--- src/rtl/multicycle_control.sv ---
// Multi-cycle control FSM for the 16-bit, 4-register MIPS-style datapath.
// Sequences FETCH/DECODE/EXEC/MEM/WB steps over a shared ALU and unified memory port.
module multicycle_control #(
  parameter int unsigned MEM_TIMEOUT = 15,
  parameter int unsigned CNT_W       = 16
) (
  input  logic             clock,
  input  logic             reset,
  input  logic [3:0]       op,
  input  logic             zero,
  input  logic             mem_ready,
  output logic             mem_req,
  output logic             mem_write,
  output logic             iord,
  output logic             ir_write,
  output logic             pc_write,
  output logic             pc_source,
  output logic             reg_write,
  output logic             reg_dst,
  output logic             mem_to_reg,
  output logic             alu_src_a,
  output logic [1:0]       alu_src_b,
  output logic [1:0]       alu_op,
  output logic [3:0]       state,
  output logic             illegal_op,
  output logic             bus_error,
  output logic [CNT_W-1:0] instr_count
);

  localparam int unsigned WaitW = (MEM_TIMEOUT > 0) ? $clog2(MEM_TIMEOUT + 1) : 1;
  localparam logic [WaitW-1:0] WaitLimit = WaitW'(MEM_TIMEOUT);
  localparam bit TimeoutEn = (MEM_TIMEOUT != 0);

  typedef enum logic [3:0] {
    StFetch    = 4'd0,
    StDecode   = 4'd1,
    StMemAddr  = 4'd2,
    StMemRd    = 4'd3,
    StMemWb    = 4'd4,
    StMemWr    = 4'd5,
    StRExec    = 4'd6,
    StRWb      = 4'd7,
    StBranch   = 4'd8,
    StAddiExec = 4'd9,
    StAddiWb   = 4'd10,
    StTrap     = 4'd11
  } state_e;

  state_e             state_q, state_d;
  logic [WaitW-1:0]   wait_q;
  logic               illegal_q, bus_error_q;
  logic [CNT_W-1:0]   count_q;

  logic in_mem_state;
  logic limit_hit;
  logic retire;
  logic set_illegal;
  logic set_timeout;

  assign in_mem_state = (state_q == StFetch) || (state_q == StMemRd) || (state_q == StMemWr);
  assign limit_hit    = TimeoutEn && (wait_q == WaitLimit) && !mem_ready;

  // Next-state and event decode.
  always_comb begin
    state_d     = state_q;
    retire      = 1'b0;
    set_illegal = 1'b0;
    set_timeout = 1'b0;
    case (state_q)
      StFetch: begin
        if (mem_ready) begin
          state_d = StDecode;
        end else if (limit_hit) begin
          state_d     = StTrap;
          set_timeout = 1'b1;
        end
      end
      StDecode: begin
        case (op)
          4'b0000, 4'b0001, 4'b0010, 4'b0011, 4'b0111: state_d = StRExec;
          4'b0100:                                     state_d = StAddiExec;
          4'b0101, 4'b0110:                            state_d = StMemAddr;
          4'b1000:                                     state_d = StBranch;
          default: begin
            state_d     = StTrap;
            set_illegal = 1'b1;
          end
        endcase
      end
      StMemAddr:  state_d = (op == 4'b0110) ? StMemWr : StMemRd;
      StMemRd: begin
        if (mem_ready) begin
          state_d = StMemWb;
        end else if (limit_hit) begin
          state_d     = StTrap;
          set_timeout = 1'b1;
        end
      end
      StMemWr: begin
        if (mem_ready) begin
          state_d = StFetch;
          retire  = 1'b1;
        end else if (limit_hit) begin
          state_d     = StTrap;
          set_timeout = 1'b1;
        end
      end
      StRExec:    state_d = StRWb;
      StAddiExec: state_d = StAddiWb;
      StMemWb, StRWb, StAddiWb, StBranch: begin
        state_d = StFetch;
        retire  = 1'b1;
      end
      StTrap:     state_d = StTrap;
      default:    state_d = StFetch;
    endcase
  end

  always_ff @(posedge clock) begin
    if (reset) begin
      state_q     <= StFetch;
      wait_q      <= '0;
      illegal_q   <= 1'b0;
      bus_error_q <= 1'b0;
      count_q     <= '0;
    end else begin
      state_q <= state_d;
      if (set_illegal) illegal_q <= 1'b1;
      if (set_timeout) bus_error_q <= 1'b1;
      if (retire) count_q <= count_q + CNT_W'(1);
      // Counter restarts on every state change, so each memory state gets a fresh budget.
      if (state_d != state_q) begin
        wait_q <= '0;
      end else if (TimeoutEn && in_mem_state && !mem_ready) begin
        wait_q <= wait_q + WaitW'(1);
      end
    end
  end

  // Moore output decode; memory-state strobes are qualified by mem_ready.
  always_comb begin
    mem_req    = 1'b0;
    mem_write  = 1'b0;
    iord       = 1'b0;
    ir_write   = 1'b0;
    pc_write   = 1'b0;
    pc_source  = 1'b0;
    reg_write  = 1'b0;
    reg_dst    = 1'b0;
    mem_to_reg = 1'b0;
    alu_src_a  = 1'b0;
    alu_src_b  = 2'b00;
    alu_op     = 2'b00;
    case (state_q)
      StFetch: begin
        mem_req   = 1'b1;
        alu_src_b = 2'b01;
        ir_write  = mem_ready;
        pc_write  = mem_ready;
      end
      StDecode: alu_src_b = 2'b11;
      StMemAddr, StAddiExec: begin
        alu_src_a = 1'b1;
        alu_src_b = 2'b10;
      end
      StMemRd: begin
        mem_req = 1'b1;
        iord    = 1'b1;
      end
      StMemWb: begin
        reg_write  = 1'b1;
        mem_to_reg = 1'b1;
      end
      StMemWr: begin
        mem_req   = 1'b1;
        mem_write = 1'b1;
        iord      = 1'b1;
      end
      StRExec: begin
        alu_src_a = 1'b1;
        alu_op    = 2'b10;
      end
      StRWb: begin
        reg_write = 1'b1;
        reg_dst   = 1'b1;
      end
      StBranch: begin
        alu_src_a = 1'b1;
        alu_op    = 2'b01;
        pc_source = 1'b1;
        pc_write  = zero;
      end
      StAddiWb: reg_write = 1'b1;
      default: ;
    endcase
    // Reset drops any outstanding access in the same cycle.
    if (reset) begin
      mem_req   = 1'b0;
      mem_write = 1'b0;
      ir_write  = 1'b0;
      pc_write  = 1'b0;
      reg_write = 1'b0;
    end
  end

  assign state       = state_q;
  assign illegal_op  = illegal_q;
  assign bus_error   = bus_error_q;
  assign instr_count = count_q;

  a_no_rw_with_mem : assert property (@(posedge clock) disable iff (reset)
    !(reg_write && mem_req));

endmodule

--- config.mk ---
export PLATFORM = asap7
export DESIGN_NAME = multicycle_control
export DESIGN_NICKNAME = d
export VERILOG_FILES = /design/src/rtl/multicycle_control.sv
export SDC_FILE = /design/constraint.sdc
export NUM_CORES = 1
export LEC_CHECK = 0
export BUFFER_PORTS_ARGS = -buffer_cell BUFx2_ASAP7_75t_R
export CAP_MARGIN = 20
export CORE_MARGIN = 1.5
export CORE_UTILIZATION = 55
export CORNER = BC
export DETAILED_ROUTE_END_ITERATION = 8
export PLACE_DENSITY = 0.78
export SYNTH_ARGS = -nofsm -noshare
export SYNTH_HDL_FRONTEND = slang
export SYNTH_SLANG_ARGS = --single-unit
--- constraint.sdc ---
# times in ps, capacitances in fF
create_clock -name clock -period 290 [get_ports clock]
set_input_delay 58 -clock clock [delete_from_list [all_inputs] [get_ports clock]]
set_output_delay 58 -clock clock [all_outputs]
set_load 5 [all_outputs]
==> run summary, run 1 <==
### Floorplan
- **placeable core region** 44.1 um2
- **width of the die** 9.85 um
- **die area** 96.9 um2
- **vertical die dimension** 9.85 um
- **number of placement rows** 24
- **boundary pin count** 44
- **Initial Util** 58.5%

### CTS
- **CTS Sinks** 26
- **later-pin clock latency in the skew report** 38 ps
- **number of buffers on the longest clock path** 2
- **post-CTS setup buffer count** 0
- **count of H-tree levels built during CTS** 1
- **number of buffers inserted during clock tree synthesis** 3
- **CTS tree** built
- **post-cts repair resize count** 0
- **hold buffer count at CTS** 0
- **Root Buffer Master** BUFx2
- **clock input transition at the sequential cells of the worst setup and hold paths** 34 ps

### Global route
- **total congestion overflow** 0
- **pin count of the biggest net entering global routing** 16
- **first-pass GRT wire length** 841 um
- **global-route usage over all layers** 6.44%
- **vias in the first global route** 1901

### Placement
- **DP Worst Slack** 48.1 ps
- **Placer Congestion** 0.512
- **port buffer count** 43
- **Placed Area** 29.5 um2
- **HPWL after DPL** 408 um

### Routing
- **wire length on M3** 253 um
- **top sig layer** M5
- **Total Routed Length** 515 um
- **length of routed wiring on M2** 197 um
- **number of vias per cell** 6.74
- **number of DRC markers in iteration 0** 63
- **iteration count of the initial detailed-routing pass** 4
- **routed length on M4** 35 um
- **DR WL/cell** 1.72 um
- **Antenna Nets Post-Route** 0
- **post-detailed-route DRC marker count** 0
- **Via Count** 2023

### STA
- **Tcrit/Tclk final** 94.6%
- **hold violation total from the final report** 0
- **Slew Limit Headroom** 79.2%
- **Period minus WS final** 274 ps
- **final setup violating endpoints** 0
- **fmax** 3650 MHz
- **Fin Clk Skew** 3.40 ps
- **Least-Margin Pin Slew** 66.5 ps
- **worst setup slack after layout** 15.8 ps
- **final max-slew violation count** 0
- **Total Negative Setup Slacks** 0 ps
- **setup repair after global routing missed its margin** false

### Finish
- **top library cells by usage in the layout, fill and taps aside** BUFx2, INVx1, DFFHQNx1
- **# nets final** 261
- **fraction of layout cells with a size suffix above 1** 40.1%
- **Inserted Diodes** 0
- **post-synthesis to final-layout area growth** 15.5%
- **final std cell area, no fill** 29.8 um2
- **most common library cell in the layout ignoring fill and taps** BUFx2

### Critical path
- **Crit Path Max Fanout** 12
- **Crit Path Category** flop to output pin
- **setup slack, reg-to-reg** 45 ps
- **arrival time reported for the critical path endpoint** 216 ps
- **kind of end point of the critical path** output pin
- **launch instance of the worst register-to-register path** state[3]
- **Worst setup startpoint** state[1]
- **destination of the worst register-to-register timing path** wait_q[1]
- **path depth of the worst reg2reg path** 6
- **required time of the critical path** 232 ps
- **startpoint type of the worst setup path** flop

### Synthesis
- **XOR/XNOR share of the synthesized area** 4.98%
- **post-synthesis instance area** 25.8 um2
- **number of warnings printed during yosys synthesis** 1
- **share of synthesized area occupied by flip-flops and latches** 29.4%
- **Synthesized Nets** 223
- **Simple-Gate Fraction of Synth Area** 31.2%
- **adder-cell share of the synthesized area** 0%
- **syn avg cell area** 0.120 um2
- **Netlist cell types** 37
- **area fraction in compound gates after synthesis** 24.9%
- **dominant combinational cell family by area after synthesis** simple AND/OR/NAND/NOR gates
- **count of mapped cells out of synthesis** 215
- **flops & latches, synth** 26

### Pwr
- **Switching Fraction** 43.2%
- **fraction of power consumed by combinational cells** 55.2%
- **Internal** 0.288 mW
- **power share of the clock group** 11.8%
- **power after layout** 0.507 mW
- **power share of the sequential group** 32.9%
- **Leakage** 19.3 nW
- **VDD IR max** 3.06 mV
- **Power Density** 17000 nW/um2
- **net load switching power** 0.219 mW

### Worst hold path
- **Worst Hold Path EP** bus_error
- **Worst Hold Class** primary input to flop
- **startpoint of the tightest hold check path** reset
- **cell count of the worst hold path** 2

### Status
- **result of the run** finished clean

### Flow run
- **max_cap viols** 0

-- worst max-delay path, stage by stage (launching register included) --
cell	delay, ps
DFFHQNx1	55
INVx1	34
AND2x2	30
AO32x1	24
AND2x2	14
BUFx2	19
-- per-stage QoR --
| stage | hold WS (ps) | util (%) | cells |
|---|---|---|---|
| after floorplan | 35.4 | - | 215 |
| after global placement | 36.9 | 66.9 | 296 |
| after detailed placement | 37.1 | 66.9 | 296 |
| after CTS | 33.7 | 67.5 | 300 |
| after global routing | 34.3 | 67.5 | 300 |
| final | 34.0 | 67.5 | 300 |
-- cells in the mapped netlist --
cell type | instances | share of area [%]
DFFHQNx1 | 26 | 29
INVx1 | 26 | 4.4
AND3x1 | 21 | 7.1
AO21x1 | 17 | 5.8
AND2x2 | 16 | 5.4
OAI21x1 | 10 | 4.5
AOI21x1 | 8 | 3.6
OR3x1 | 8 | 2.7
AND4x1 | 7 | 2.8
BUFx2 | 7 | 2.0
BUFx3 | 6 | 2.0
OA21x2 | 6 | 2.4
NAND2x1 | 5 | 1.7
NOR2x1 | 5 | 1.7
OR2x2 | 5 | 1.7
XNOR2x2 | 5 | 3.1
OR4x1 | 4 | 1.6
AND3x2 | 3 | 1.2
AND5x1 | 3 | 1.4
AO32x1 | 3 | 1.4
OA211x2 | 3 | 1.4
XOR2x2 | 3 | 1.9
AND2x4 | 2 | 1.1
AO31x2 | 2 | 1.8
AOI211x1 | 2 | 1.4
AO221x1 | 1 | 0.57
AO22x1 | 1 | 0.51
AOI221x1 | 1 | 0.79
BUFx6f | 1 | 0.57
INVx2 | 1 | 0.23
INVx4 | 1 | 0.34
NAND3x1 | 1 | 0.62
NOR2x2 | 1 | 0.57
NOR3x1 | 1 | 0.62
OA31x2 | 1 | 0.85
OR5x1 | 1 | 0.45
OR5x2 | 1 | 0.51
-- cell type report --
cell class / instances / area (um2)
repair buffers: 47 / 3.48
fillers: 263 / 14.3
well taps: 48 / 1.40
flip-flops and latches: 26 / 7.58
inverters: 28 / 1.28
clock inverters: 1 / 0.0729
multi-input cells: 147 / 15.7
clock buffers: 3 / 0.219
-- power by group through the flow --
stage / clock network, mW / registers [mW] / logic [mW]
3_3_place_gp: 0 / 0.172 / 0.280
5_1_grt: 0.0649 / 0.168 / 0.290
3_5_place_dp: 0 / 0.172 / 0.279
2_1_floorplan: 0 / 0.167 / 0.244
6_report: 0.0600 / 0.167 / 0.280
4_1_cts: 0.0617 / 0.167 / 0.280
-- cells by family after synthesis --
group / after synthesis
buf+inv: 42
flops: 26
simple gates: 84
compound gates: 55
xor+xnor: 8
-- sequential cells by signal, summed over array words and instances, names as in the netlist --
signal	flops
instr_count	16
bus_error	1
illegal_op	1
wait_q	4
state	4
-- layer usage --
layer  vias up  GRT usage, %
M7           -             0
M6           0             0
M5           0          2.61
M4          37          1.41
M3         117          12.7
M2        1048          14.4
M1         821             -
-- worst max path at each step --
stage / end / depth (start not counted)
final: reg_write / 5
after global routing: reg_write / 5
after CTS: reg_write / 5
after detailed placement: wait_q[1] / 6
after global placement: wait_q[3] / 6
after floorplan: wait_q[1] / 6
(Power assumes the default switching activity.)
==> run 2: changes to the inputs <==
==> constraint.sdc (replaced) <==
# times in ps, capacitances in fF
create_clock -name clock -period 320 [get_ports clock]
set_input_delay 64 -clock clock [delete_from_list [all_inputs] [get_ports clock]]
set_output_delay 64 -clock clock [all_outputs]
set_load 5 [all_outputs]
==> run summary, run 2 (synthesis results as in run 1) <==
### Status
- **result of the run** finished clean

### CTS
- **number of buffers on the longest clock path** 2, unchanged
- **hold buffer count at CTS** 0, unchanged
- **CTS Sinks** 26, unchanged
- **CTS tree** built
- **clock input transition at the sequential cells of the worst setup and hold paths** 32 ps, -2 ps
- **later-pin clock latency in the skew report** 37 ps, about the same
- **Root Buffer Master** BUFx2
- **post-cts repair resize count** 0, unchanged
- **number of buffers inserted during clock tree synthesis** 3, unchanged
- **post-CTS setup buffer count** 0, unchanged
- **count of H-tree levels built during CTS** 1, unchanged

### Pwr
- **power after layout** 0.461 mW, -9.1%
- **VDD IR max** 4.15 mV, +35%
- **Leakage** 19.1 nW, -1.0%
- **Power Density** 15500 nW/um2, -8.7%

### Finish
- **Inserted Diodes** 0, unchanged
- **fill count** 284, +8.0%
- **max reg flops** 16, unchanged
- **top library cells by usage in the layout, fill and taps aside** BUFx2, INVx1, DFFHQNx1
- **# nets final** 259, -0.77%
- **fraction of layout cells with a size suffix above 1** 39.6%, -0.48 points
- **most common library cell in the layout ignoring fill and taps** BUFx2
- **post-synthesis to final-layout area growth** 15.0%

### Routing
- **iteration count of the initial detailed-routing pass** 3, -1
- **Antenna Nets Post-Route** 0, unchanged
- **post-detailed-route DRC marker count** 0, unchanged
- **Total Routed Length** 519 um, +0.78%
- **number of DRC markers in iteration 0** 35, -44%
- **number of vias per cell** 6.83, +1.3%
- **DR WL/cell** 1.74 um, +1.5%
- **Via Count** 2036, +0.64%

### Placement
- **HPWL after DPL** 411 um, +0.64%
- **Placer Congestion** 0.536, +4.6%
- **port buffer count** 43, unchanged

### Floorplan
- **Initial Util** 58.5%, unchanged
- **number of placement rows** 24, unchanged
- **width of the die** 9.85 um, unchanged
- **boundary pin count** 44, unchanged
- **placeable core region** 44.1 um2, unchanged
- **vertical die dimension** 9.85 um, unchanged
- **die area** 96.9 um2, unchanged

### Global route
- **first-pass GRT wire length** 851 um, +1.2%
- **pin count of the biggest net entering global routing** 17, +1
- **vias in the first global route** 1905, +0.21%
- **global-route usage over all layers** 6.49%, +0.052 points
- **total congestion overflow** 0, unchanged

### Critical path
- **most frequent cell on the critical path** AND3x1
- **Critical path buffers and inverters** 2, unchanged
- **Crit Path Max Fanout** 12, unchanged
- **kind of cell adding the most delay to the critical path** flip-flops
- **stages on the worst setup path** 5, unchanged
- **startpoint type of the worst setup path** flop
- **cell-by-cell listing of the critical path** INVx1 -> AND3x1 -> AO21x1 -> AND3x1 -> BUFx2
- **Crit Path Category** flop to output pin
- **required time of the critical path** 256 ps, +24 ps
- **CP max stage cell** DFFHQNx1
- **kind of end point of the critical path** output pin
- **path depth of the worst reg2reg path** 5, -1
- **arrival time reported for the critical path endpoint** 223 ps, +7 ps
- **longest individual stage delay on the worst path** 66 ps, +11 ps

### STA
- **final setup violating endpoints** 0, unchanged
- **Fin Clk Skew** 3.11 ps, -0.291 ps
- **Least-Margin Pin Slew** 97.9 ps, +31.3 ps
- **Slew Limit Headroom** 69.4%, -9.8 points
- **fmax** 3480 MHz
- **Total Negative Setup Slacks** 0 ps, unchanged
- **Tcrit/Tclk final** 89.7%
- **setup repair after global routing missed its margin** false
- **Period minus WS final** 287 ps
- **final max-slew violation count** 0, unchanged
- **hold violation total from the final report** 0, unchanged

### Worst hold path
- **cell count of the worst hold path** 1, -1
- **Worst Hold Class** flop to flop

### Flow run
- **max_cap viols** 0, unchanged

-- run 2: worst paths after layout --
kind | to | slack (ps) | start
setup / recovery | mem_req | 33 | state[0]
setup reg to reg | instr_count[11] | 69 | state[0]
hold reg to reg | bus_error | 38 | bus_error
hold / removal | bus_error | 38 | bus_error
-- run 2: per-layer routing --
metal  wire, um  share of wire (%)  GRT usage [%]  vias to the layer above
M7            0                  0              0                        -
M6            0                  0              0                        0
M5           30                5.8           2.57                        0
M4           42                8.1           1.99                       37
M3          251                 48           12.6                      135
M2          194                 37           14.4                     1047
M1            -                  -              -                      817
-- run 2: cell type report --
class | count | area (um2) | area share [%]
Inverter | 28 | 1.28 | 4.33
Tap cell | 48 | 1.40 | 4.72
Multi-Input combinational cell | 147 | 15.7 | 53.1
Timing Repair Buffer | 45 | 3.31 | 11.2
Clock buffer | 4 | 0.335 | 1.13
Sequential cell | 26 | 7.58 | 25.6
-- run 2: report_power, final --
group	internal (mW)	total, mW	switching, mW	leakage (nW)
clock	0.0204	0.0577	0.0373	0.217
sequential	0.137	0.155	0.0181	4.28
combinational	0.106	0.248	0.142	14.6
-- run 2: stage by stage --
stage               cells  util, %  instance area (um2)  worst slack, ps  hold WS [ps]
floorplan             215        -                 25.8             94.5          35.4
global placement      294     66.5                 29.3             76.6          36.4
detailed placement    294     66.5                 29.3             71.3          36.9
CTS                   298     67.2                 29.6             33.4          38.6
global route          298     67.2                 29.6             22.9          40.2
finish                298     67.2                 29.6             32.9          37.9
==> run 3: changes to the inputs <==
--- a/config.mk
+++ b/config.mk
@@ -5,13 +5,14 @@
 export SDC_FILE = /design/constraint.sdc
 export NUM_CORES = 1
 export LEC_CHECK = 0
+export ABC_AREA = 1
 export BUFFER_PORTS_ARGS = -buffer_cell BUFx2_ASAP7_75t_R
 export CAP_MARGIN = 20
 export CORE_MARGIN = 1.5
 export CORE_UTILIZATION = 55
 export CORNER = BC
 export DETAILED_ROUTE_END_ITERATION = 8
-export PLACE_DENSITY = 0.78
+export PLACE_DENSITY = 0.77
 export SYNTH_ARGS = -nofsm -noshare
 export SYNTH_HDL_FRONTEND = slang
 export SYNTH_SLANG_ARGS = --single-unit
==> run summary, run 3 <==
### Floorplan
- **Initial Util** 57.2%, -1.3 points
- **number of placement rows** 26, +8.3%
- **vertical die dimension** 10.3 um, +4.3%
- **width of the die** 10.3 um, +4.3%
- **boundary pin count** 44, unchanged
- **placeable core region** 50.8 um2, +15%
- **die area** 105 um2, +8.7%

### CTS
- **post-cts repair resize count** 0, unchanged
- **hold buffer count at CTS** 0, unchanged
- **number of buffers inserted during clock tree synthesis** 3, unchanged
- **CTS tree** built
- **count of H-tree levels built during CTS** 1, unchanged
- **Root Buffer Master** BUFx2
- **later-pin clock latency in the skew report** 38 ps, about the same
- **number of buffers on the longest clock path** 2, unchanged
- **post-CTS setup buffer count** 0, unchanged
- **CTS Sinks** 26, unchanged
- **clock input transition at the sequential cells of the worst setup and hold paths** 32 ps, about the same

### Synthesis
- **number of warnings printed during yosys synthesis** 1, unchanged
- **flops & latches, synth** 26, unchanged
- **async set or reset register ratio after synthesis** 0%, unchanged
- **leading post-synthesis cells by instance count** INVx1, NOR2x1, DFFHQNx1
- **Synthesized Nets** 258, +16%
- **dominant cells by area after synthesis** DFFHQNx1, NOR2x1, NAND2x1
- **count of mapped cells out of synthesis** 250, +16%
- **top-area cell type share of the netlist area** 26.1%, -3.3 points
- **post-synthesis instance area** 29.0 um2, +13%
- **most frequently used cell type in the post-synthesis netlist** INVx1
- **syn avg cell area** 0.116 um2, -3.1%
- **share of synthesized area occupied by flip-flops and latches** 26.1%, -3.3 points
- **top_reg_cell synth** DFFHQNx1
- **Netlist cell types** 30, -19%
- **top cell type by total area after synthesis** DFFHQNx1

### Finish
- **most common library cell in the layout ignoring fill and taps** BUFx2
- **top library cells by usage in the layout, fill and taps aside** BUFx2, INVx1, NOR2x1
- **fraction of layout cells with a size suffix above 1** 33.7%, -5.9 points
- **Inserted Diodes** 0, unchanged
- **max reg flops** 16, unchanged
- **fill count** 301, +6.0%
- **# nets final** 300, +16%
- **post-synthesis to final-layout area growth** 14.2%

### Critical path
- **cell-by-cell listing of the critical path** NAND2x2 -> INVx2 -> NAND2x2 -> NOR2x1 -> AO21x1 -> AND2x2 -> BUFx2
- **required time of the critical path** 256 ps, about the same
- **kind of end point of the critical path** output pin
- **CP max stage cell** DFFHQNx1
- **longest individual stage delay on the worst path** 74 ps, +8 ps
- **most frequent cell on the critical path** NAND2x2
- **setup slack, reg-to-reg** 72 ps, +3 ps
- **Crit Path Category** flop to output pin
- **arrival time reported for the critical path endpoint** 239 ps, +16 ps
- **startpoint type of the worst setup path** flop
- **Crit Path Max Fanout** 7, -5

### Placement
- **HPWL after DPL** 438 um, +6.5%
- **port buffer count** 43, unchanged
- **Placer Congestion** 0.558, +4.0%

### Global route
- **global-route usage over all layers** 6.08%, -0.42 points
- **vias in the first global route** 1966, +3.2%
- **pin count of the biggest net entering global routing** 15, -2
- **first-pass GRT wire length** 872 um, +2.5%
- **total congestion overflow** 0, unchanged

### STA
- **Total Negative Setup Slacks** 0 ps, unchanged
- **hold violation total from the final report** 0, unchanged
- **Tcrit/Tclk final** 94.7%, +4.9 points
- **setup repair after global routing missed its margin** false
- **final max-slew violation count** 0, unchanged
- **Slew Limit Headroom** 73.4%, +3.9 points
- **final setup violating endpoints** 0, unchanged
- **fmax** 3300 MHz, -5.2%
- **Least-Margin Pin Slew** 85.2 ps, -12.6 ps
- **Period minus WS final** 303 ps, +15.8 ps
- **Fin Clk Skew** 3.54 ps, +0.427 ps

### Routing
- **post-detailed-route DRC marker count** 0, unchanged
- **Antenna Nets Post-Route** 0, unchanged
- **Via Count** 2074, +1.9%
- **number of vias per cell** 6.05, -11%
- **DR WL/cell** 1.51 um, -13%
- **Total Routed Length** 519 um, unchanged
- **number of DRC markers in iteration 0** 51, +46%
- **iteration count of the initial detailed-routing pass** 2, -1

### Pwr
- **power after layout** 0.606 mW, +32%
- **VDD IR max** 5.57 mV, +34%
- **Power Density** 18300 nW/um2, +18%
- **Leakage** 20.3 nW, +6.3%

### Worst hold path
- **Worst Hold Class** flop to flop

### Status
- **result of the run** finished clean

### Flow run
- **max_cap viols** 0, unchanged

==> run 3: layer usage <==
metal | part of all wire [%] | wire (um) | vias to the layer above | global-route usage [%]
M1 | - | - | 858 | -
M3 | 47 | 245 | 109 | 11.8
M4 | 7.7 | 40 | 32 | 1.60
M5 | 3.5 | 18 | 0 | 1.96
M2 | 41 | 214 | 1075 | 14.0
M6 | 0 | 0 | 0 | 0
M7 | 0 | 0 | - | 0
==> run 3: critical path, delay by kind of cell (launching register included) <==
family / cells / cell delay, ps
AND/OR/NAND/NOR: 4 / 76
flip-flops: 1 / 74
buffers and inverters: 2 / 32
AO/OA/AOI/OAI: 1 / 18
==> run 3: where the power goes <==
group | switching [mW] | internal [mW] | leakage [nW] | total, mW
Clock | 0.0381 | 0.0204 | 0.217 | 0.0585
Combinational | 0.242 | 0.127 | 15.8 | 0.369
Sequential | 0.0335 | 0.145 | 4.28 | 0.179
Total | 0.314 | 0.293 | 20.3 | 0.606
==> run 3: worst paths after layout <==
check | start | endpoint | cells past startpoint
min | illegal_op | illegal_op | 1
max | state[2] | pc_write | 7
min reg2reg | illegal_op | illegal_op | 1
max reg2reg | state[0] | instr_count[5] | 9
==> run 3: logic make-up (layout without fill, tap and decap cells) <==
logic type      Yosys count  in the layout  share of synthesized area, %
buf+inv                  56             97                          11.7
simple gates            112            112                          40.0
compound gates           50             50                          18.8
flops                    26             26                          26.1
xor+xnor                  6              6                          3.31
==> run 3: metrics by stage <==
step                      instances  utilization, %  setup WS (ps)  instance area, um2  hold WS, ps
after floorplan                 250               -           92.2                29.0         35.3
after global placement          339            64.6           65.7                32.8         36.3
after detailed placement        339            64.6           62.9                32.8         36.5
after CTS                       343            65.3           17.4                33.2         38.1
after global routing            343            65.3           9.44                33.2         39.9
final                           343            65.3           17.1                33.2         38.0
==> run 3: layout make-up <==
cell class	count	area (um2)	area share [%]
multi-input cells	168	18.1	54.4
flip-flops and latches	26	7.58	22.9
repair buffers	44	3.22	9.72
inverters	49	2.45	7.39
well taps	52	1.52	4.57
clock buffers	4	0.335	1.01
